This run uses the ASAP7 PDK with modified .lib files. The gates' delay, capacitance and power values were changed, so the results differ from those of the original ASAP7. The other PDK files (.lef, .gds, wire RC) are unchanged.

File: src/rtl/ver_stream_arbiter.sv
// Round-robin frame arbiter: shares one streaming bus between INPUTS sources, locked SOF..EOF.
// Latency: 1 cycle request-to-grant; 0 cycles data/ready path while locked.
// Backpressure: TX_DST_RDY is routed to the granted source only; all other sources see ready low.
//
// Ports:
//   clk_i, rst_i                 clock (rising edge), asynchronous active-high reset
//   rx_data_i/sof/eof/src_rdy_i  per-port source stream, port i data at [i*DATA_WIDTH +: DATA_WIDTH]
//   rx_dst_rdy_o                 per-port ready back to the sources
//   tx_data/sof/eof/src_rdy_o    shared output stream, tx_dst_rdy_i its ready
//   tx_port_o                    index of the granted (or last granted) port
//   busy_o                       high while a frame lock is held
//   cnt_clr_i, cnt_frames_o      per-port completed-frame counters
//
// Optional feature: define VER_STREAM_ARBITER_STATS_EN to build the per-port frame counters.
// Without it cnt_frames_o is tied to zero and cnt_clr_i is ignored.

module ver_stream_arbiter #(
    parameter int INPUTS     = 4,
    parameter int DATA_WIDTH = 64,
    parameter int CNT_WIDTH  = 32
) (
    input  logic                           clk_i,
    input  logic                           rst_i,
    input  logic [INPUTS*DATA_WIDTH-1:0]   rx_data_i,
    input  logic [INPUTS-1:0]              rx_sof_i,
    input  logic [INPUTS-1:0]              rx_eof_i,
    input  logic [INPUTS-1:0]              rx_src_rdy_i,
    output logic [INPUTS-1:0]              rx_dst_rdy_o,
    output logic [DATA_WIDTH-1:0]          tx_data_o,
    output logic                           tx_sof_o,
    output logic                           tx_eof_o,
    output logic                           tx_src_rdy_o,
    input  logic                           tx_dst_rdy_i,
    output logic [$clog2(INPUTS)-1:0]      tx_port_o,
    output logic                           busy_o,
    input  logic                           cnt_clr_i,
    output logic [INPUTS*CNT_WIDTH-1:0]    cnt_frames_o
);

    localparam int PW = $clog2(INPUTS);

    typedef enum logic {
        ST_IDLE,
        ST_LOCK
    } state_t;

    state_t          state_q;
    logic [PW-1:0]   grant_q;
    logic [PW-1:0]   last_q;

    logic [INPUTS-1:0] eligible;
    logic            grant_vld_d;
    logic [PW-1:0]   grant_d;
    logic            eof_xfer;

    // Only a frame start may win arbitration; a valid word without SOF is left stalled.
    assign eligible = rx_src_rdy_i & rx_sof_i;

    // Round-robin search starting one past the last winner, wrapping around.
    always_comb begin
        grant_vld_d = 1'b0;
        grant_d     = '0;
        for (int k = 1; k <= INPUTS; k++) begin
            int j;
            j = int'(last_q) + k;
            if (j >= INPUTS) begin
                j = j - INPUTS;
            end
            if (!grant_vld_d && eligible[PW'(j)]) begin
                grant_vld_d = 1'b1;
                grant_d     = PW'(j);
            end
        end
    end

    // Output mux: the granted source is wired straight through while locked.
    always_comb begin
        tx_data_o    = '0;
        tx_sof_o     = 1'b0;
        tx_eof_o     = 1'b0;
        tx_src_rdy_o = 1'b0;
        rx_dst_rdy_o = '0;
        if (state_q == ST_LOCK) begin
            tx_data_o             = rx_data_i[int'(grant_q)*DATA_WIDTH +: DATA_WIDTH];
            tx_sof_o              = rx_sof_i[grant_q];
            tx_eof_o              = rx_eof_i[grant_q];
            tx_src_rdy_o          = rx_src_rdy_i[grant_q];
            rx_dst_rdy_o[grant_q] = tx_dst_rdy_i;
        end
    end

    assign eof_xfer  = tx_src_rdy_o & tx_dst_rdy_i & tx_eof_o;
    assign busy_o    = (state_q == ST_LOCK);
    assign tx_port_o = grant_q;

    // last_q resets to the top port so port 0 has first priority out of reset.
    always_ff @(posedge clk_i or posedge rst_i) begin
        if (rst_i) begin
            state_q <= ST_IDLE;
            grant_q <= '0;
            last_q  <= PW'(INPUTS - 1);
        end else begin
            case (state_q)
                ST_IDLE: begin
                    if (grant_vld_d) begin
                        grant_q <= grant_d;
                        last_q  <= grant_d;
                        state_q <= ST_LOCK;
                    end
                end
                ST_LOCK: begin
                    // Framing is not checked: only an accepted EOF releases the lock.
                    if (eof_xfer) begin
                        state_q <= ST_IDLE;
                    end
                end
                default: state_q <= ST_IDLE;
            endcase
        end
    end

`ifdef VER_STREAM_ARBITER_STATS_EN
    logic [CNT_WIDTH-1:0] cnt_q [INPUTS];

    // Clear takes priority over a same-cycle increment; counters wrap naturally.
    always_ff @(posedge clk_i or posedge rst_i) begin
        if (rst_i) begin
            for (int i = 0; i < INPUTS; i++) begin
                cnt_q[i] <= '0;
            end
        end else begin
            for (int i = 0; i < INPUTS; i++) begin
                if (cnt_clr_i) begin
                    cnt_q[i] <= '0;
                end else if (eof_xfer && (grant_q == PW'(i))) begin
                    cnt_q[i] <= cnt_q[i] + CNT_WIDTH'(1);
                end
            end
        end
    end

    for (genvar g = 0; g < INPUTS; g++) begin : g_cnt_out
        assign cnt_frames_o[g*CNT_WIDTH +: CNT_WIDTH] = cnt_q[g];
    end
`else
    logic unused_cnt_clr;
    assign unused_cnt_clr = cnt_clr_i;
    assign cnt_frames_o   = '0;
`endif

endmodule

File: config.mk
export PLATFORM = asap7
export DESIGN_NAME = ver_stream_arbiter
export DESIGN_NICKNAME = d
export VERILOG_FILES = /design/src/rtl/ver_stream_arbiter.sv
export SDC_FILE = /design/constraint.sdc
export NUM_CORES = 1
export LEC_CHECK = 0
export ABC_AREA = 1
export BUFFER_PORTS_ARGS = -buffer_cell BUFx2_ASAP7_75t_R
export CAP_MARGIN = 10
export CORE_AREA = 1 1 15.2 15.4
export CORNER = WC
export DETAILED_ROUTE_END_ITERATION = 16
export DIE_AREA = 0 0 16.2 16.4
export GPL_TIMING_DRIVEN = 0
export PLACE_DENSITY_LB_ADDON = 0.2
export SYNTH_ARGS = -nofsm -noshare
export SYNTH_HDL_FRONTEND = slang
export SYNTH_SLANG_ARGS = --single-unit
export WC_NLDM_LIB_FILES = /design/modified/asap7sc7p5t_AO_RVT_SS_nldm_211120.lib /design/modified/asap7sc7p5t_INVBUF_RVT_SS_nldm_220122.lib /design/modified/asap7sc7p5t_OA_RVT_SS_nldm_211120.lib /design/modified/asap7sc7p5t_SIMPLE_RVT_SS_nldm_211120.lib /design/modified/asap7sc7p5t_SEQ_RVT_SS_nldm_220123.lib
File: constraint.sdc
# times in ps, capacitances in fF
create_clock -name clk_i -period 320 [get_ports clk_i]
set_input_delay 64 -clock clk_i [delete_from_list [all_inputs] [get_ports clk_i]]
set_output_delay 64 -clock clk_i [all_outputs]
set_load 2 [all_outputs]
File: asap7_excerpts/config.mk
# Some lines of asap7/config.mk
# A value set with ?= is a default, which the design's own settings replace.
export DONT_USE_CELLS          = *x1p*_ASAP7* *xp*_ASAP7*
export DONT_USE_CELLS          += SDF* ICG*
export PLACE_DENSITY ?= 0.60
export MIN_ROUTING_LAYER       ?= M2
export MIN_CLK_ROUTING_LAYER   ?= M4
export MAX_ROUTING_LAYER       ?= M7
File: asap7_excerpts/tech.lef
# Some lines of asap7/lef/asap7_tech_1x_201209.lef
LAYER M2
  TYPE ROUTING ;
  DIRECTION HORIZONTAL ;
  WIDTH 0.018 ;
  PITCH 0.045 0.036 ;
END M2
LAYER M3
  TYPE ROUTING ;
  DIRECTION VERTICAL ;
  PITCH 0.036 ;
  WIDTH 0.018 ;
END M3
LAYER M4
  TYPE ROUTING ;
  DIRECTION HORIZONTAL ;
  PITCH 0.048 ;
  WIDTH 0.024 ;
END M4
LAYER M5
  TYPE ROUTING ;
  DIRECTION VERTICAL ;
  PITCH 0.048 ;
  WIDTH 0.024 ;
END M5
LAYER M6
  TYPE ROUTING ;
  DIRECTION HORIZONTAL ;
  PITCH 0.064 ;
  WIDTH 0.032 ;
END M6
LAYER M7
  TYPE ROUTING ;
  DIRECTION VERTICAL ;
  PITCH 0.064 ;
  WIDTH 0.032 ;
  TYPE ROUTING ;
  DIRECTION VERTICAL ;
END M7
# Some lines of asap7/lef/asap7sc7p5t_28_R_1x_220121a.lef
SITE asap7sc7p5t
  CLASS CORE ;
  SIZE 0.054 BY 0.270 ;
END asap7sc7p5t
File: asap7_excerpts/setRC.tcl
# Some lines of asap7/setRC.tcl
# Resistance in kohm and capacitance in fF, per um of wire. Final timing uses extracted values instead.
set_layer_rc -layer M2 -resistance 4.62311E-02 -capacitance 1.84542E-01
set_layer_rc -layer M3 -resistance 3.63251E-02 -capacitance 1.53955E-01
set_layer_rc -layer M4 -resistance 2.03083E-02 -capacitance 1.89434E-01
set_layer_rc -layer M5 -resistance 1.93005E-02 -capacitance 1.71593E-01
set_layer_rc -layer M6 -resistance 1.18619E-02 -capacitance 1.76146E-01
set_layer_rc -layer M7 -resistance 1.25311E-02 -capacitance 1.47030E-01
set_wire_rc -signal -resistance 3.23151E-02 -capacitance 1.73323E-01
set_wire_rc -clock -resistance 5.13971E-02 -capacitance 1.44549E-01
File: asap7_excerpts/modified/cells.lib
/* Modified .lib (not the original ASAP7 values) */
/* An excerpt, not the whole library; the values are the modified ones that the flow read. It holds,
   for a selection of cell families, the type with the most instances after synthesis of the first
   run. It also covers part of the worst setup path after layout of the first run. Some of that
   path's arcs have their delay table, with only the index points near the path's slews and loads.
   Of an arc's conditions, only those that set its delay on the path are kept. Further tables are
   examples, with their first few index points only. Units and nominal conditions, the same in each
   file, are given once. Everything else is left out. */
/* /design/modified/asap7sc7p5t_AO_RVT_SS_nldm_211120.lib (modified) */
library (asap7sc7p5t_AO_RVT_SS_nldm_211120) {
  delay_model : table_lookup;
  capacitive_load_unit (1,ff);
  leakage_power_unit : "1pW";
  time_unit : "1ps";
  voltage_unit : "1V";
  input_threshold_pct_fall : 50;
  input_threshold_pct_rise : 50;
  nom_voltage : 0.63;
  output_threshold_pct_fall : 50;
  output_threshold_pct_rise : 50;
  slew_lower_threshold_pct_fall : 10;
  slew_lower_threshold_pct_rise : 10;
  slew_upper_threshold_pct_fall : 90;
  slew_upper_threshold_pct_rise : 90;
  lu_table_template (delay_template_7x7_x1) {
    variable_1 : input_net_transition;
    variable_2 : total_output_net_capacitance;
  }
  power_lut_template (power_template_7x7_x1) {
    variable_1 : input_transition_time;
    variable_2 : total_output_net_capacitance;
  }
  cell (AO22x1_ASAP7_75t_R) {
    area : 0.13122;
    leakage_power () {
      value : 1797.04;
    }
    pin (Y) {
      direction : output;
      function : "(A1 * A2) + (B1 * B2)";
      max_capacitance : 46.08;
      timing () {
        related_pin : "B1";
        timing_sense : positive_unate;
        timing_type : combinational;
        when : "(!A1 * A2 * B2)";
        cell_fall (delay_template_7x7_x1) {
          index_1 ("5, 10, 20");
          index_2 ("0.72, 1.44, 2.88");
          values ( \
            "29.1211, 33.0812, 39.682", \
            "30.1126, 34.0542, 40.6626", \
            "32.3376, 36.2946, 42.8979" \
          );
        }
      }
      internal_power () {
        related_pin : "B2";
        when : "(!A1 * !A2 * B1)";
        rise_power (power_template_7x7_x1) {
          index_1 ("5, 10");
          index_2 ("0.72, 1.44, 2.88");
          values ( \
            "0.0705984, 0.0732319, 0.0755115", \
            "0.069265, 0.0717372, 0.0740538" \
          );
        }
      }
    }
    pin (A1) {
      direction : input;
      capacitance : 0.361312;
      rise_capacitance : 0.361312;
      fall_capacitance : 0.359858;
    }
    pin (A2) {
      direction : input;
      capacitance : 0.395906;
      rise_capacitance : 0.393436;
      fall_capacitance : 0.395906;
    }
    pin (B1) {
      direction : input;
      capacitance : 0.384602;
      rise_capacitance : 0.384602;
      fall_capacitance : 0.379627;
    }
    pin (B2) {
      direction : input;
      capacitance : 0.411196;
      rise_capacitance : 0.411196;
      fall_capacitance : 0.411006;
    }
  }
}
/* /design/modified/asap7sc7p5t_INVBUF_RVT_SS_nldm_220122.lib (modified) */
library (asap7sc7p5t_INVBUF_RVT_SS_nldm_211120) {
  lu_table_template (delay_template_7x7_x1) {
    variable_1 : input_net_transition;
    variable_2 : total_output_net_capacitance;
  }
  power_lut_template (power_template_7x7_x1) {
    variable_1 : input_transition_time;
    variable_2 : total_output_net_capacitance;
  }
  cell (BUFx12f_ASAP7_75t_R) {
    area : 0.26244;
    pin (Y) {
      direction : output;
      function : "A";
      max_capacitance : 368.64;
      timing () {
        related_pin : "A";
        timing_sense : positive_unate;
        timing_type : combinational;
        cell_fall (delay_template_7x7_x1) {
          index_1 ("10, 20");
          index_2 ("5.76, 11.52");
          values ( \
            "23.9687, 27.2309", \
            "27.3157, 30.5877" \
          );
        }
      }
    }
    pin (A) {
      direction : input;
      capacitance : 1.97997;
      rise_capacitance : 1.97997;
      fall_capacitance : 1.97909;
    }
  }
  cell (BUFx2_ASAP7_75t_R) {
    area : 0.0729;
    leakage_power () {
      value : 3432.34;
    }
    pin (Y) {
      direction : output;
      function : "A";
      max_capacitance : 92.16;
      internal_power () {
        related_pin : "A";
        rise_power (power_template_7x7_x1) {
          index_1 ("5, 10");
          index_2 ("1.44, 2.88, 5.76");
          values ( \
            "0.156105, 0.163215, 0.168779", \
            "0.153947, 0.160819, 0.166442" \
          );
        }
      }
    }
    pin (A) {
      direction : input;
      capacitance : 0.460915;
      rise_capacitance : 0.460915;
      fall_capacitance : 0.460801;
    }
  }
  cell (INVx2_ASAP7_75t_R) {
    area : 0.05832;
    leakage_power () {
      value : 2192.18;
    }
    pin (Y) {
      direction : output;
      function : "!A";
      max_capacitance : 92.16;
      timing () {
        related_pin : "A";
        timing_sense : negative_unate;
        timing_type : combinational;
        cell_fall (delay_template_7x7_x1) {
          index_1 ("20, 40, 80, 160");
          index_2 ("1.44, 2.88, 5.76");
          values ( \
            "10.7687, 14.2765, 20.2395", \
            "14.5242, 19.4077, 26.7836", \
            "19.6066, 26.5463, 36.8105", \
            "26.3849, 35.9448, 50.3754" \
          );
        }
      }
    }
    pin (A) {
      direction : input;
      capacitance : 1.18702;
      rise_capacitance : 1.18702;
      fall_capacitance : 1.18519;
    }
  }
}
/* /design/modified/asap7sc7p5t_OA_RVT_SS_nldm_211120.lib (modified) */
library (asap7sc7p5t_OA_RVT_SS_nldm_211120) {
  lu_table_template (delay_template_7x7_x1) {
    variable_1 : input_net_transition;
    variable_2 : total_output_net_capacitance;
  }
  power_lut_template (power_template_7x7_x1) {
    variable_1 : input_transition_time;
    variable_2 : total_output_net_capacitance;
  }
  cell (OA21x2_ASAP7_75t_R) {
    area : 0.10206;
    leakage_power () {
      value : 3219.43;
    }
    pin (Y) {
      direction : output;
      function : "(A1 * B) + (A2 * B)";
      max_capacitance : 92.16;
      timing () {
        related_pin : "A1";
        timing_sense : positive_unate;
        timing_type : combinational;
        cell_fall (delay_template_7x7_x1) {
          index_1 ("10, 20");
          index_2 ("1.44, 2.88");
          values ( \
            "30.0742, 34.3074", \
            "31.9102, 36.1561" \
          );
        }
      }
      internal_power () {
        related_pin : "B";
        when : "(!A1 * A2)";
        rise_power (power_template_7x7_x1) {
          index_1 ("5, 10");
          index_2 ("1.44, 2.88");
          values ( \
            "0.119759, 0.12502", \
            "0.118083, 0.123159" \
          );
        }
      }
    }
    pin (A1) {
      direction : input;
      capacitance : 0.651516;
      rise_capacitance : 0.64558;
      fall_capacitance : 0.651516;
    }
    pin (A2) {
      direction : input;
      capacitance : 0.689513;
      rise_capacitance : 0.689513;
      fall_capacitance : 0.688524;
    }
    pin (B) {
      direction : input;
      capacitance : 0.675142;
      rise_capacitance : 0.675142;
      fall_capacitance : 0.667445;
    }
  }
}
/* /design/modified/asap7sc7p5t_SIMPLE_RVT_SS_nldm_211120.lib (modified) */
library (asap7sc7p5t_SIMPLE_RVT_SS_nldm_211120) {
  lu_table_template (delay_template_7x7_x1) {
    variable_1 : input_net_transition;
    variable_2 : total_output_net_capacitance;
  }
  cell (AND2x2_ASAP7_75t_R) {
    area : 0.08748;
    leakage_power () {
      value : 5713.9;
    }
    pin (Y) {
      direction : output;
      function : "(A * B)";
      max_capacitance : 92.16;
    }
    pin (A) {
      direction : input;
      capacitance : 0.563845;
      rise_capacitance : 0.563845;
      fall_capacitance : 0.550814;
    }
    pin (B) {
      direction : input;
      capacitance : 0.617889;
      rise_capacitance : 0.617259;
      fall_capacitance : 0.617889;
    }
  }
  cell (AND2x4_ASAP7_75t_R) {
    area : 0.1458;
    pin (Y) {
      direction : output;
      function : "(A * B)";
      max_capacitance : 184.32;
      timing () {
        related_pin : "B";
        timing_sense : positive_unate;
        timing_type : combinational;
        cell_fall (delay_template_7x7_x1) {
          index_1 ("10, 20, 40");
          index_2 ("5.76, 11.52");
          values ( \
            "21.0778, 26.0406", \
            "23.3361, 28.3116", \
            "27.7165, 32.6844" \
          );
        }
      }
    }
    pin (A) {
      direction : input;
      capacitance : 1.20054;
      rise_capacitance : 1.20054;
      fall_capacitance : 1.17592;
    }
    pin (B) {
      direction : input;
      capacitance : 1.15274;
      rise_capacitance : 1.15206;
      fall_capacitance : 1.15274;
    }
  }
  cell (NAND2x1_ASAP7_75t_R) {
    area : 0.08748;
    leakage_power () {
      value : 1305.47;
    }
    pin (Y) {
      direction : output;
      function : "(!A) + (!B)";
      max_capacitance : 46.08;
      timing () {
        related_pin : "A";
        timing_sense : negative_unate;
        timing_type : combinational;
        cell_rise (delay_template_7x7_x1) {
          index_1 ("5, 10, 20");
          index_2 ("0.72, 1.44, 2.88");
          values ( \
            "10.8693, 14.3158, 21.0635", \
            "12.0632, 15.5393, 22.315", \
            "14.632, 18.087, 24.863" \
          );
        }
      }
    }
    pin (A) {
      direction : input;
      capacitance : 1.05438;
      rise_capacitance : 1.05438;
      fall_capacitance : 1.01736;
    }
    pin (B) {
      direction : input;
      capacitance : 1.05387;
      rise_capacitance : 1.05376;
      fall_capacitance : 1.05387;
    }
  }
  cell (NOR2x1_ASAP7_75t_R) {
    area : 0.08748;
    leakage_power () {
      value : 1947.64;
    }
    pin (Y) {
      direction : output;
      function : "(!A * !B)";
      max_capacitance : 46.08;
      timing () {
        related_pin : "A";
        timing_sense : negative_unate;
        timing_type : combinational;
        cell_rise (delay_template_7x7_x1) {
          index_1 ("5, 10, 20");
          index_2 ("0.72, 1.44");
          values ( \
            "13.2475, 17.6651", \
            "14.798, 19.2483", \
            "17.4821, 21.9657" \
          );
        }
      }
    }
    pin (A) {
      direction : input;
      capacitance : 0.940205;
      rise_capacitance : 0.913092;
      fall_capacitance : 0.940205;
    }
    pin (B) {
      direction : input;
      capacitance : 0.955654;
      rise_capacitance : 0.955654;
      fall_capacitance : 0.953931;
    }
  }
  cell (OR2x6_ASAP7_75t_R) {
    area : 0.17496;
    leakage_power () {
      value : 9280.56;
    }
    pin (Y) {
      direction : output;
      function : "(A) + (B)";
      max_capacitance : 184.32;
      timing () {
        related_pin : "A";
        timing_sense : positive_unate;
        timing_type : combinational;
        cell_rise (delay_template_7x7_x1) {
          index_1 ("5, 10");
          index_2 ("2.88, 5.76");
          values ( \
            "24.7877, 28.5257", \
            "26.2691, 30.1092" \
          );
        }
      }
    }
    pin (A) {
      direction : input;
      capacitance : 1.18671;
      rise_capacitance : 1.18671;
      fall_capacitance : 1.18578;
    }
    pin (B) {
      direction : input;
      capacitance : 1.16882;
      rise_capacitance : 1.1498;
      fall_capacitance : 1.16882;
    }
  }
  cell (TIEHIx1_ASAP7_75t_R) {
    area : 0.04374;
    leakage_power () {
      value : 1.54607;
    }
    pin (H) {
      direction : output;
      function : "1";
    }
  }
  cell (XNOR2x1_ASAP7_75t_R) {
    area : 0.17496;
    leakage_power () {
      value : 5251.34;
    }
    pin (Y) {
      direction : output;
      function : "(A * B) + (!A * !B)";
      max_capacitance : 46.08;
      timing () {
        related_pin : "A";
        timing_sense : positive_unate;
        timing_type : combinational;
        when : "B";
        cell_rise (delay_template_7x7_x1) {
          index_1 ("5, 10");
          index_2 ("0.72, 1.44");
          values ( \
            "23.5806, 26.4219", \
            "24.7793, 27.5546" \
          );
        }
      }
    }
    pin (A) {
      direction : input;
      capacitance : 1.46276;
      rise_capacitance : 1.45021;
      fall_capacitance : 1.46276;
    }
    pin (B) {
      direction : input;
      capacitance : 1.47202;
      rise_capacitance : 1.46597;
      fall_capacitance : 1.47202;
    }
  }
}
/* /design/modified/asap7sc7p5t_SEQ_RVT_SS_nldm_220123.lib (modified) */
library (asap7sc7p5t_SEQ_RVT_SS_nldm_220123) {
  lu_table_template (delay_template_7x7) {
    variable_1 : input_net_transition;
    variable_2 : total_output_net_capacitance;
  }
  cell (DFFASRHQNx1_ASAP7_75t_R) {
    area : 0.37908;
    leakage_power () {
      value : 6967.64;
    }
    pin (QN) {
      direction : output;
      function : "IQN";
      max_capacitance : 46.08;
      timing () {
        related_pin : "CLK";
        timing_sense : non_unate;
        timing_type : rising_edge;
        cell_rise (delay_template_7x7) {
          index_1 ("5, 10, 20");
          index_2 ("5.76, 11.52");
          values ( \
            "66.8298, 88.5539", \
            "67.867, 89.5927", \
            "69.9546, 91.6782" \
          );
        }
      }
    }
    pin (CLK) {
      direction : input;
      capacitance : 0.520778;
      rise_capacitance : 0.520778;
      fall_capacitance : 0.520075;
    }
    pin (D) {
      direction : input;
      capacitance : 0.633373;
      rise_capacitance : 0.633373;
      fall_capacitance : 0.626032;
    }
    pin (RESETN) {
      direction : input;
      capacitance : 0.84483;
      rise_capacitance : 0.84483;
      fall_capacitance : 0.841279;
    }
    pin (SETN) {
      direction : input;
      capacitance : 1.23169;
      rise_capacitance : 1.23169;
      fall_capacitance : 1.23108;
    }
    ff (IQN,IQNN) {
      clear : "!SETN";
      clocked_on : "CLK";
      next_state : "!D";
      preset : "!RESETN";
    }
  }
}
(results with the modified .lib)
# Cells and area after synthesis of the first run, for the excerpt's cell types

Cells by type:

| library cell     | count | area of all instances (um2) |
|---|---|---|
| BUFx2            | 161   | 11.737 |
| AO22x1           | 134   | 17.583 |
| OA21x2           | 68    | 6.940 |
| NAND2x1          | 18    | 1.575 |
| AND2x2           | 7     | 0.612 |
| DFFASRHQNx1      | 5     | 1.895 |
| INVx2            | 5     | 0.292 |
| NOR2x1           | 2     | 0.175 |
| BUFx12f          | 1     | 0.262 |
| OR2x6            | 1     | 0.175 |
| XNOR2x1          | 1     | 0.175 |
| TIEHIx1          | 1     | 0.044 |
| other types (12) | 39    | 4.287 |
| all cells        | 443   | 45.752 |

# Slew, load and delay along the final worst setup path of the first run

Loads are pin plus wire capacitance. Wire resistance can move a delay away from a plain table lookup.

Path kind: register to output
Clock arrival at the launching flip-flop: 60.0 ps

Arc by arc:

| library cell | pins      | transitions  | wire delay to the input (ps) | input slew (ps) | fanout | load (fF) | cell delay (ps) |
|---|---|---|---|---|---|---|---|
| DFFASRHQNx1  | CLK -> QN | rise -> rise | 0.0                          | 16.0            | 4      | 5.88      | 69.4 |
| INVx2        | A -> Y    | rise -> fall | 0.3                          | 58.7            | 2      | 1.95      | 18.9 |
| AND2x4       | B -> Y    | fall -> fall | 0.2                          | 20.4            | 6      | 6.16      | 23.3 |
| BUFx12f      | A -> Y    | fall -> fall | 1.1                          | 15.9            | 5      | 8.08      | 26.9 |
| BUFx6f       | A -> Y    | fall -> fall | 1.1                          | 14.8            | 10     | 5.46      | 27.8 |
| AO22x1       | B1 -> Y   | fall -> fall | 0.4                          | 16.1            | 1      | 1.09      | 33.5 |
| OA21x2       | A1 -> Y   | fall -> fall | 0.1                          | 16.5            | 1      | 0.54      | 28.6 |
| BUFx2        | A -> Y    | fall -> fall | 0.0                          | 10.6            | 1      | 2.86      | 31.8 |

Data arrival time: 324.1 ps
Data required time: 256.0 ps
Slack: -68.1 ps

(results with the modified .lib)
==> results_dict.tcl, run 1 <==
set metrics [dict create \
    setup.worst_path.class "flop to primary output" \
    clkTransAtPathRegs_ps 17 \
    setup-violations-final 70 \
    placedInstanceArea_um2 79.7 \
    report.final.hold_viol_count 0 \
    worstPathRequired_ps 256 \
    finalWorstPathRequiredPeriod_ps 388 \
    syn-cell-area_um2 45.8 \
    die_x_um 16.2 \
    synth.top_cell.area_share 0.384 \
    static-leakage-power_nw 2240 \
    num-nets-final 1212 \
    synth_seq_area_share 0.0414 \
    final.hold.worst_slack_ps 35.1 \
    final_layout_size_suffix_gt1_frac 0.711 \
    achievable-frequency_mhz 2580 \
    timing.critical_path.slowest_stage_cell "DFFASRHQNx1" \
    grt_usage 0.102 \
    cts-root-buf "BUFx4" \
    final_core_util 0.442 \
    grt_start_max_net_pins 11 \
    cts_made_buffers 3 \
    cts_tree "done" \
    clock-skew-final_ps 1.75 \
    clk-insertion-delay-late_ps 61 \
    clock_tree.buffer_depth 2 \
    wirelength_mm 2.44 \
    unrepaired_setup_endpoints_after_global_routing "yes" \
    max_stage_delay_ps 69 \
    fillers 1162 \
    status "finished with violations" \
    postCtsHoldBufs 0 \
    synth.yosys.warnings 1 \
    rows 53 \
    dr_total_vias 5944 \
    netlist_top_cells_area "AO22x1 38%, BUFx2 26%, OA21x2 15%" \
    core_region_area_um2 202 \
    post-dp-hpwl_mm 2.09 \
    pin_count 474 \
    critical_path.endpoint_type "primary output" \
    portBuffers 344 \
    setup.worst_path.start_class "flop" \
    peakVddDrop_uv 4080 \
    timing_worst_slew_pin_value_ps 79.6 \
    start_util 0.226 \
    post_drt_wl_per_cell_um 2.34 \
    setup_ws_ps -68.1 \
    count_of_unique_library_cells_instantiated_by_yosys 24 \
    clock_tree.htree_level_count 1 \
    final-instance-count-excl-fill 1045 \
    die-height_um 16.4 \
    dieArea_um2 266 \
    diodes 0 \
    maxCapViolCount 0 \
    postSynthRegisterBits 5 \
    critPathMaxFanout 10 \
    violations "negative setup slack" \
    cp_data_arrival_time_ps 324 \
    post_synth_inst_count 443 \
    antenna_violating_nets_post_route 0 \
    drcViolationCount 0 \
    timing.max_slew.rel_slack 0.751 \
    grt_overflow 0 \
    drt_first_iter_violations 75 \
    area_growth_syn_to_layout_pct 95.7 \
    timing_max_transition_violations_final 0 \
    post_drt_via_cell_ratio 5.69 \
    cts.sinks 5 \
    placed_cells_incl_taps 1024 \
    grt_pass1_vias 5805 \
    postSynthAreaPerCell_um2 0.103 \
    power.density_mw_per_mm2 15300 \
    grt_pass1_wl_mm 3.35 \
    classification_of_the_worst_slack_hold_path "input port to async pin" \
    critical_path.cell_chain "INVx2, AND2x4, BUFx12f, BUFx6f, AO22x1, OA21x2, BUFx2" \
    netlist.top_cell.by_area "AO22x1" \
    final.setup.tns_ps -3938 \
    layout.cell_area.non_filler_um2 89.5 \
    finalCritPeriodShare 1.21 \
    drt_pre_antenna_iters 3 \
    gp_congestion 0.589 \
]
-- report_power, final --
group	internal [mW]	leakage, nW	switching (mW)
Combinational	0.774	2210	0.529
Clock	0.0210	12.9	0.00646
Sequential	0.0303	20.9	0.00998
Total	0.826	2240	0.546
-- through the flow --
stage                     setup slack, ps  power, mW
after global placement              -53.5       1.01
after CTS                           -67.5       1.26
after detailed placement            -54.2       1.01
after floorplan                      22.4      0.708
after global routing                -77.8       1.43
final                               -68.1       1.37
-- cell type report --
| cell class | count | area (µm²) | area share |
|---|---|---|---|
| inverters | 11 | 0.744 | 0.00831 |
| multi-input cells | 260 | 31.7 | 0.354 |
| well taps | 106 | 3.09 | 0.0345 |
| plain buffers | 164 | 15.4 | 0.172 |
| flip-flops and latches | 5 | 1.90 | 0.0212 |
| repair buffers | 362 | 30.5 | 0.341 |
| tie cells | 133 | 5.82 | 0.0650 |
| clock buffers | 4 | 0.423 | 0.00472 |
-- critical path, delay by kind of cell, from the launching register on --
kind | cells | cell delay [ps]
DFF | 1 | 69
and+or+nand+nor | 1 | 23
buffers and inverters | 4 | 105
AOI/OAI and AO/OA | 2 | 62
-- registers in the layout (all words and copies together) (netlist names) --
signal	count
busy_o	1
last_q	2
tx_port_o	2
-- cell usage after synthesis --
master and n:
XNOR2x1 1, OR2x6 1, BUFx2 161, INVx11 1, NAND3x1 1, AND2x2 7
NAND2x1 18, AND4x1 1, AO22x1 134, DFFASRHQNx1 5, TIEHIx1 1, XOR2x1 1
OA21x2 68, INVx1 5, BUFx3 3, INVx2 5, BUFx12f 1, AO21x2 1
TIELOx1 1, AOI21x1 4, NOR2x1 2, NAND2x2 11, AND3x1 7, OAI21x1 3
-- worst paths after layout --
kind | startpoint | end | slack (ps) | cells past startpoint
max | tx_port_o[1] | tx_data_o[4] | -68 | 7
min | rst_i | busy_o | 35 | 2
max reg2reg | last_q[0] | tx_port_o[0] | 44 | 10
min reg2reg | busy_o | tx_port_o[1] | 87 | 3
max in group asynchronous | rst_i | last_q[1] | 254 | 2
min in group clk_i | tx_dst_rdy_i | busy_o | 79 | 4
-- per-layer routing --
metal / part of all wire / track usage / wire (µm)
M7: 0 / 0 / 0
M6: 0 / 0 / 0
M5: 0.14 / 0.0769 / 345
M4: 0.17 / 0.0666 / 415
M3: 0.39 / 0.173 / 943
M2: 0.30 / 0.193 / 739
-- timing repair --
item                       CTS  global route
cloned                       3             2
setup endpoints to repair   72            71
pin swaps                    5             9
resized for setup          163            85
setup buffers                9             4
-- placed cells by master (no fill, tap or decap) --
cell,count
AND2x2,4
AND2x4,3
AND3x1,7
AND4x1,1
AO21x2,1
AO22x1,92
AO22x2,42
AOI21x1,4
BUFx12f,14
BUFx2,431
BUFx3,15
BUFx4,4
BUFx4f,3
BUFx5,1
BUFx6f,62
DFFASRHQNx1,5
INVx1,4
INVx11,1
INVx2,5
INVx4,1
NAND2x1,18
NAND2x2,11
NAND3x1,1
NOR2x1,1
NOR2x2,1
OA21x2,68
OAI21x1,3
OR2x6,1
TIEHIx1,5
TIELOx1,128
XNOR2x1,1
XOR2x1,1
-- cells by family after synthesis --
| group | synth area share |
|---|---|
| other | 0.00191 |
| buffers and inverters | 0.283 |
| DFF | 0.0414 |
| AOI/OAI and AO/OA | 0.556 |
| and+or+nand+nor | 0.110 |
| xor gates and xnor gates | 0.00765 |
Power figures use the tool's default switching activity.
==> run 2: changes to the inputs <==
--- a/config.mk
+++ b/config.mk
@@ -8,12 +8,15 @@
 export ABC_AREA = 1
 export BUFFER_PORTS_ARGS = -buffer_cell BUFx2_ASAP7_75t_R
 export CAP_MARGIN = 10
-export CORE_AREA = 1 1 15.2 15.4
+export CELL_PAD_IN_SITES_DETAIL_PLACEMENT = 2
+export CELL_PAD_IN_SITES_GLOBAL_PLACEMENT = 2
+export CORE_MARGIN = 1
+export CORE_UTILIZATION = 16
 export CORNER = WC
 export DETAILED_ROUTE_END_ITERATION = 16
-export DIE_AREA = 0 0 16.2 16.4
 export GPL_TIMING_DRIVEN = 0
 export PLACE_DENSITY_LB_ADDON = 0.2
+export RECOVER_POWER = 100
 export SYNTH_ARGS = -nofsm -noshare
 export SYNTH_HDL_FRONTEND = slang
 export SYNTH_SLANG_ARGS = --single-unit
(results with the modified .lib)
==> results_dict.tcl, run 2 (synthesis results as in run 1) <==
set metrics [dict create \
    final_layout_size_suffix_gt1_frac 0.710 \
    dieArea_um2 358 \
    antenna_violating_nets_post_route 0 \
    clock-skew-final_ps 1.63 \
    grt_usage 0.0871 \
    cts_made_buffers 3 \
    final.hold.worst_slack_ps 36.3 \
    post_drt_wl_per_cell_um 2.57 \
    num-nets-final 1210 \
    post_drt_via_cell_ratio 5.79 \
    cts-root-buf "BUFx4" \
    gp_congestion 0.570 \
    cp_data_arrival_time_ps 320 \
    clock_tree.buffer_depth 2 \
    final.setup.tns_ps -4101 \
    report.final.hold_viol_count 0 \
    worstPathRequired_ps 256 \
    wirelength_mm 2.73 \
    clk-insertion-delay-late_ps 60 \
    drt_pre_antenna_iters 2 \
    pin_count 474 \
    classification_of_the_worst_slack_hold_path "input port to async pin" \
    unrepaired_setup_endpoints_after_global_routing "yes" \
    timing.max_slew.rel_slack 0.720 \
    clkTransAtPathRegs_ps 16 \
    violations "negative setup slack" \
    peakVddDrop_uv 3720 \
    rows 62 \
    grt_pass1_vias 6296 \
    drt_first_iter_violations 77 \
    finalCritPeriodShare 1.20 \
    power.density_mw_per_mm2 15800 \
    portBuffers 344 \
    diodes 0 \
    area_growth_syn_to_layout_pct 101 \
    timing_worst_slew_pin_value_ps 89.5 \
    grt_pass1_wl_mm 3.81 \
    drcViolationCount 0 \
    timing_max_transition_violations_final 0 \
    setup-violations-final 69 \
    cts_tree "done" \
    maxCapViolCount 0 \
    clock_tree.htree_level_count 1 \
    core_region_area_um2 282 \
    mostFrequentLayoutCell "BUFx2" \
    grt_overflow 0 \
    static-leakage-power_nw 2400 \
    achievable-frequency_mhz 2600 \
    critPathMaxFanout 10 \
    start_util 0.162 \
    critical_path.endpoint_type "primary output" \
    post-dp-hpwl_mm 2.36 \
    setup.worst_path.start_class "flop" \
    cts.sinks 5 \
    grt_start_max_net_pins 11 \
    die-height_um 18.9 \
    setup_ws_ps -64.4 \
    dr_total_vias 6145 \
    most-common-layout-cells "411 x BUFx2, 128 x TIELOx1, 91 x AO22x1, 76 x BUFx6f, 68 x OA21x2" \
    status "finished with violations" \
    finalWorstPathRequiredPeriod_ps 384 \
    die_x_um 18.9 \
    postCtsHoldBufs 0 \
    setup.worst_path.class "flop to primary output" \
]
## run 2: worst max-delay path, cell delays in order (launching register included)
cell	delay [ps]
DFFASRHQNx1	69
INVx2	18
AND2x4	24
BUFx12f	29
BUFx6f	30
AO22x1	32
OA21x2	30
BUFx6f	24
## run 2: final cells by class
class,instances,area (µm²)
Buffer,164,15.5
Clock buffer,4,0.423
Fill cell,1852,190
Inverter,11,0.729
Multi-Input combinational cell,260,31.6
Sequential cell,5,1.90
Tap cell,124,3.62
Tie cell,133,5.82
Timing Repair Buffer,360,32.5
## run 2: repair_timing
item | CTS | global route
endpoints found under the hold margin | 0 | 0
resized for setup | 220 | 87
setup endpoints to repair | 72 | 71
setup buffers | 8 | 3
pin swaps | 6 | 11
gates cloned | 4 | 1
## run 2: through the flow
stage | setup WS, ps | total power [mW] | utilization | instance area (µm²) | cells
6_report | -64.4 | 1.45 | 0.326 | 92.0 | 1061
5_1_grt | -78.3 | 1.51 | 0.326 | 92.0 | 1061
4_1_cts | -69.9 | 1.35 | 0.316 | 89.0 | 1058
3_5_place_dp | -59.5 | 1.02 | 0.284 | 80.2 | 1042
3_3_place_gp | -59.5 | 1.02 | 0.284 | 80.2 | 1042
2_1_floorplan | 22.4 | 0.708 | - | 51.5 | 574
## run 2: final timing paths
| path | to | from | slack (ps) | cells after the start |
|---|---|---|---|---|
| max | tx_data_o[27] | tx_port_o[1] | -64 | 7 |
| min | tx_port_o[0] | rst_i | 36 | 2 |
| max reg2reg | tx_port_o[1] | last_q[0] | 4 | 10 |
| min reg2reg | busy_o | busy_o | 91 | 2 |
| max in group asynchronous | last_q[1] | rst_i | 253 | 2 |
| min in group clk_i | busy_o | tx_dst_rdy_i | 79 | 4 |
## run 2: power by group
group	switching, mW	leakage, nW	internal, mW
Combinational	0.546	2370	0.836
Clock	0.00629	12.9	0.0210
Sequential	0.00839	20.9	0.0303
## run 2: routing by layer
layer | vias up | track usage | wire, µm | part of all wire
M1 | 2356 | - | - | -
M2 | 2903 | 0.165 | 960 | 0.35
M3 | 586 | 0.146 | 1020 | 0.37
M4 | 298 | 0.0553 | 361 | 0.13
M5 | 2 | 0.0704 | 382 | 0.14
M6 | 0 | 0 | 0 | 0
M7 | - | 0 | 0 | 0
==> run 3: changes to the inputs <==
--- a/config.mk
+++ b/config.mk
@@ -10,6 +10,7 @@
 export CAP_MARGIN = 10
 export CELL_PAD_IN_SITES_DETAIL_PLACEMENT = 2
 export CELL_PAD_IN_SITES_GLOBAL_PLACEMENT = 2
+export CORE_ASPECT_RATIO = 1.4
 export CORE_MARGIN = 1
 export CORE_UTILIZATION = 16
 export CORNER = WC
(results with the modified .lib)
==> results_dict.tcl, run 3 (synthesis results as in run 1) <==
set metrics [dict create \
    worstRegToRegCells 10 \
    start_util 0.163 \
    core_region_area_um2 281 \
    power.density_mw_per_mm2 15400 \
    cts-root-buf "BUFx4" \
    cts_made_buffers 3 \
    cpLargestDelayFamily "buffers and inverters" \
    post_drt_wl_per_cell_um 2.55 \
    detailroute.wirelength.m3_mm 1.11 \
    clock_tree.buffer_depth 2 \
    placed_cells_incl_taps 1064 \
    cp_data_arrival_time_ps 325 \
    pin_count 474 \
    achievable-frequency_mhz 2570 \
    diodes 0 \
    critical_path.endpoint_type "primary output" \
    clock-skew-final_ps 1.25 \
    setup-violations-final 70 \
    gp_congestion 0.576 \
    finalWorstPathRequiredPeriod_ps 389 \
    route.layer.m2.wl_um 849 \
    wirelength_mm 2.76 \
    drcViolationCount 0 \
    timing_worst_slew_pin_value_ps 90.0 \
    grt_start_max_net_pins 11 \
    timing.max_slew.rel_slack 0.719 \
    most-common-layout-cells "421 x BUFx2, 128 x TIELOx1, 82 x AO22x1, 68 x OA21x2, 65 x BUFx6f" \
    post_drt_via_cell_ratio 5.69 \
    final_core_util 0.326 \
    register_area_um2 1.90 \
    dr.max_layer_used "M5" \
    critPathMaxFanout 10 \
    timing.critical_path.slowest_stage_cell "DFFASRHQNx1" \
    drt_first_iter_violations 43 \
    classification_of_the_worst_slack_hold_path "input port to async pin" \
    final.setup.tns_ps -4103 \
    cts_tree "done" \
    antenna_violating_nets_post_route 0 \
    worstPathRequired_ps 256 \
    violations "negative setup slack" \
    final-instance-count-excl-fill 1084 \
    mostFrequentLayoutCell "BUFx2" \
    cts.sinks 5 \
    max_stage_delay_ps 69 \
    peakVddDrop_uv 3150 \
    drt_pre_antenna_iters 4 \
    timing.critical_path.buf_inv 4 \
    finalCritPeriodShare 1.22 \
    num-nets-final 1211 \
    clk-insertion-delay-late_ps 60 \
    dr_total_vias 6164 \
    static-leakage-power_nw 2330 \
    timing_max_transition_violations_final 0 \
    grt_overflow 0 \
    grt_pass1_vias 6554 \
    die-height_um 22.0 \
    clock_tree.htree_level_count 1 \
    grt_usage 0.0877 \
    die_x_um 16.3 \
    setup.worst_path.start_class "flop" \
    portBuffers 344 \
    status "finished with violations" \
    wl_m4_um 389 \
    fillers 1880 \
    unrepaired_setup_endpoints_after_global_routing "yes" \
    critical_path_depth 7 \
    rows 73 \
    critical_path.cell_chain "INVx2, AND2x4, BUFx12f, BUFx12f, AO22x1, OA21x2, BUFx2" \
    report.final.hold_viol_count 0 \
    dieArea_um2 359 \
    clkTransAtPathRegs_ps 16 \
    worst_path_most_repeated_cell "BUFx12f" \
    setup_ws_ps -69.3 \
    final_layout_size_suffix_gt1_frac 0.721 \
    area_used_by_multi_input_combinational_logic_um2 31.7 \
    grt_pass1_wl_mm 3.88 \
    post-dp-hpwl_mm 2.48 \
    area_growth_syn_to_layout_pct 100 \
    setup.worst_path.class "flop to primary output" \
    maxCapViolCount 0 \
]
run 3: cell types whose count changed in the layout (fill, tap and decap cells not counted), sizes merged:
cell and delta:
BUF +1
run 3: final timing paths:
check                      slack (ps)             to    startpoint
min in group clk_i                 84         busy_o  tx_dst_rdy_i
setup reg to reg                   17   tx_port_o[0]     last_q[0]
max in group asynchronous         255      last_q[1]         rst_i
setup / recovery                  -69  tx_data_o[38]  tx_port_o[0]
hold reg to reg                    86      last_q[1]        busy_o
hold / removal                     35   tx_port_o[0]         rst_i
run 3: routing by layer:
| metal | GRT usage | up-vias |
|---|---|---|
| M1 | - | 2359 |
| M2 | 0.146 | 2952 |
| M3 | 0.162 | 560 |
| M4 | 0.0563 | 293 |
| M5 | 0.0718 | 0 |
| M6 | 0 | 0 |
| M7 | 0 | - |
run 3: area by class of cell:
type / count / area share
buffer: 165 / 0.174
clock buffer: 4 / 0.00461
inverter: 11 / 0.00811
multi-input combinational: 260 / 0.346
sequential: 5 / 0.0207
tap: 146 / 0.0464
tie: 133 / 0.0635
timing repair buffer: 360 / 0.337
run 3: metrics by stage:
stage / setup slack, ps / total power [mW] / hold slack [ps] / area (µm²)
2_1_floorplan: 22.4 / 0.708 / 68.8 / 51.5
3_3_place_gp: -53.1 / 1.02 / 78.6 / 80.8
3_5_place_dp: -56.6 / 1.03 / 77.9 / 80.8
4_1_cts: -68.7 / 1.36 / 35.1 / 89.8
5_1_grt: -80.4 / 1.47 / 34.9 / 91.7
6_report: -69.3 / 1.41 / 34.8 / 91.7
run 3: timing repair:
item,4_1_cts,5_1_grt
endpoints found under the setup margin,72,71
hold buffers,0,0
resized for setup,222,62
cloned,3,0
setup buffers,11,2
pin swaps,8,9
run 3: power by group:
part	internal [mW]	switching [mW]	leakage, nW
sequential	0.0303	0.00907	20.9
combinational	0.799	0.544	2300
clock	0.0210	0.00603	12.9
total	0.851	0.559	2330
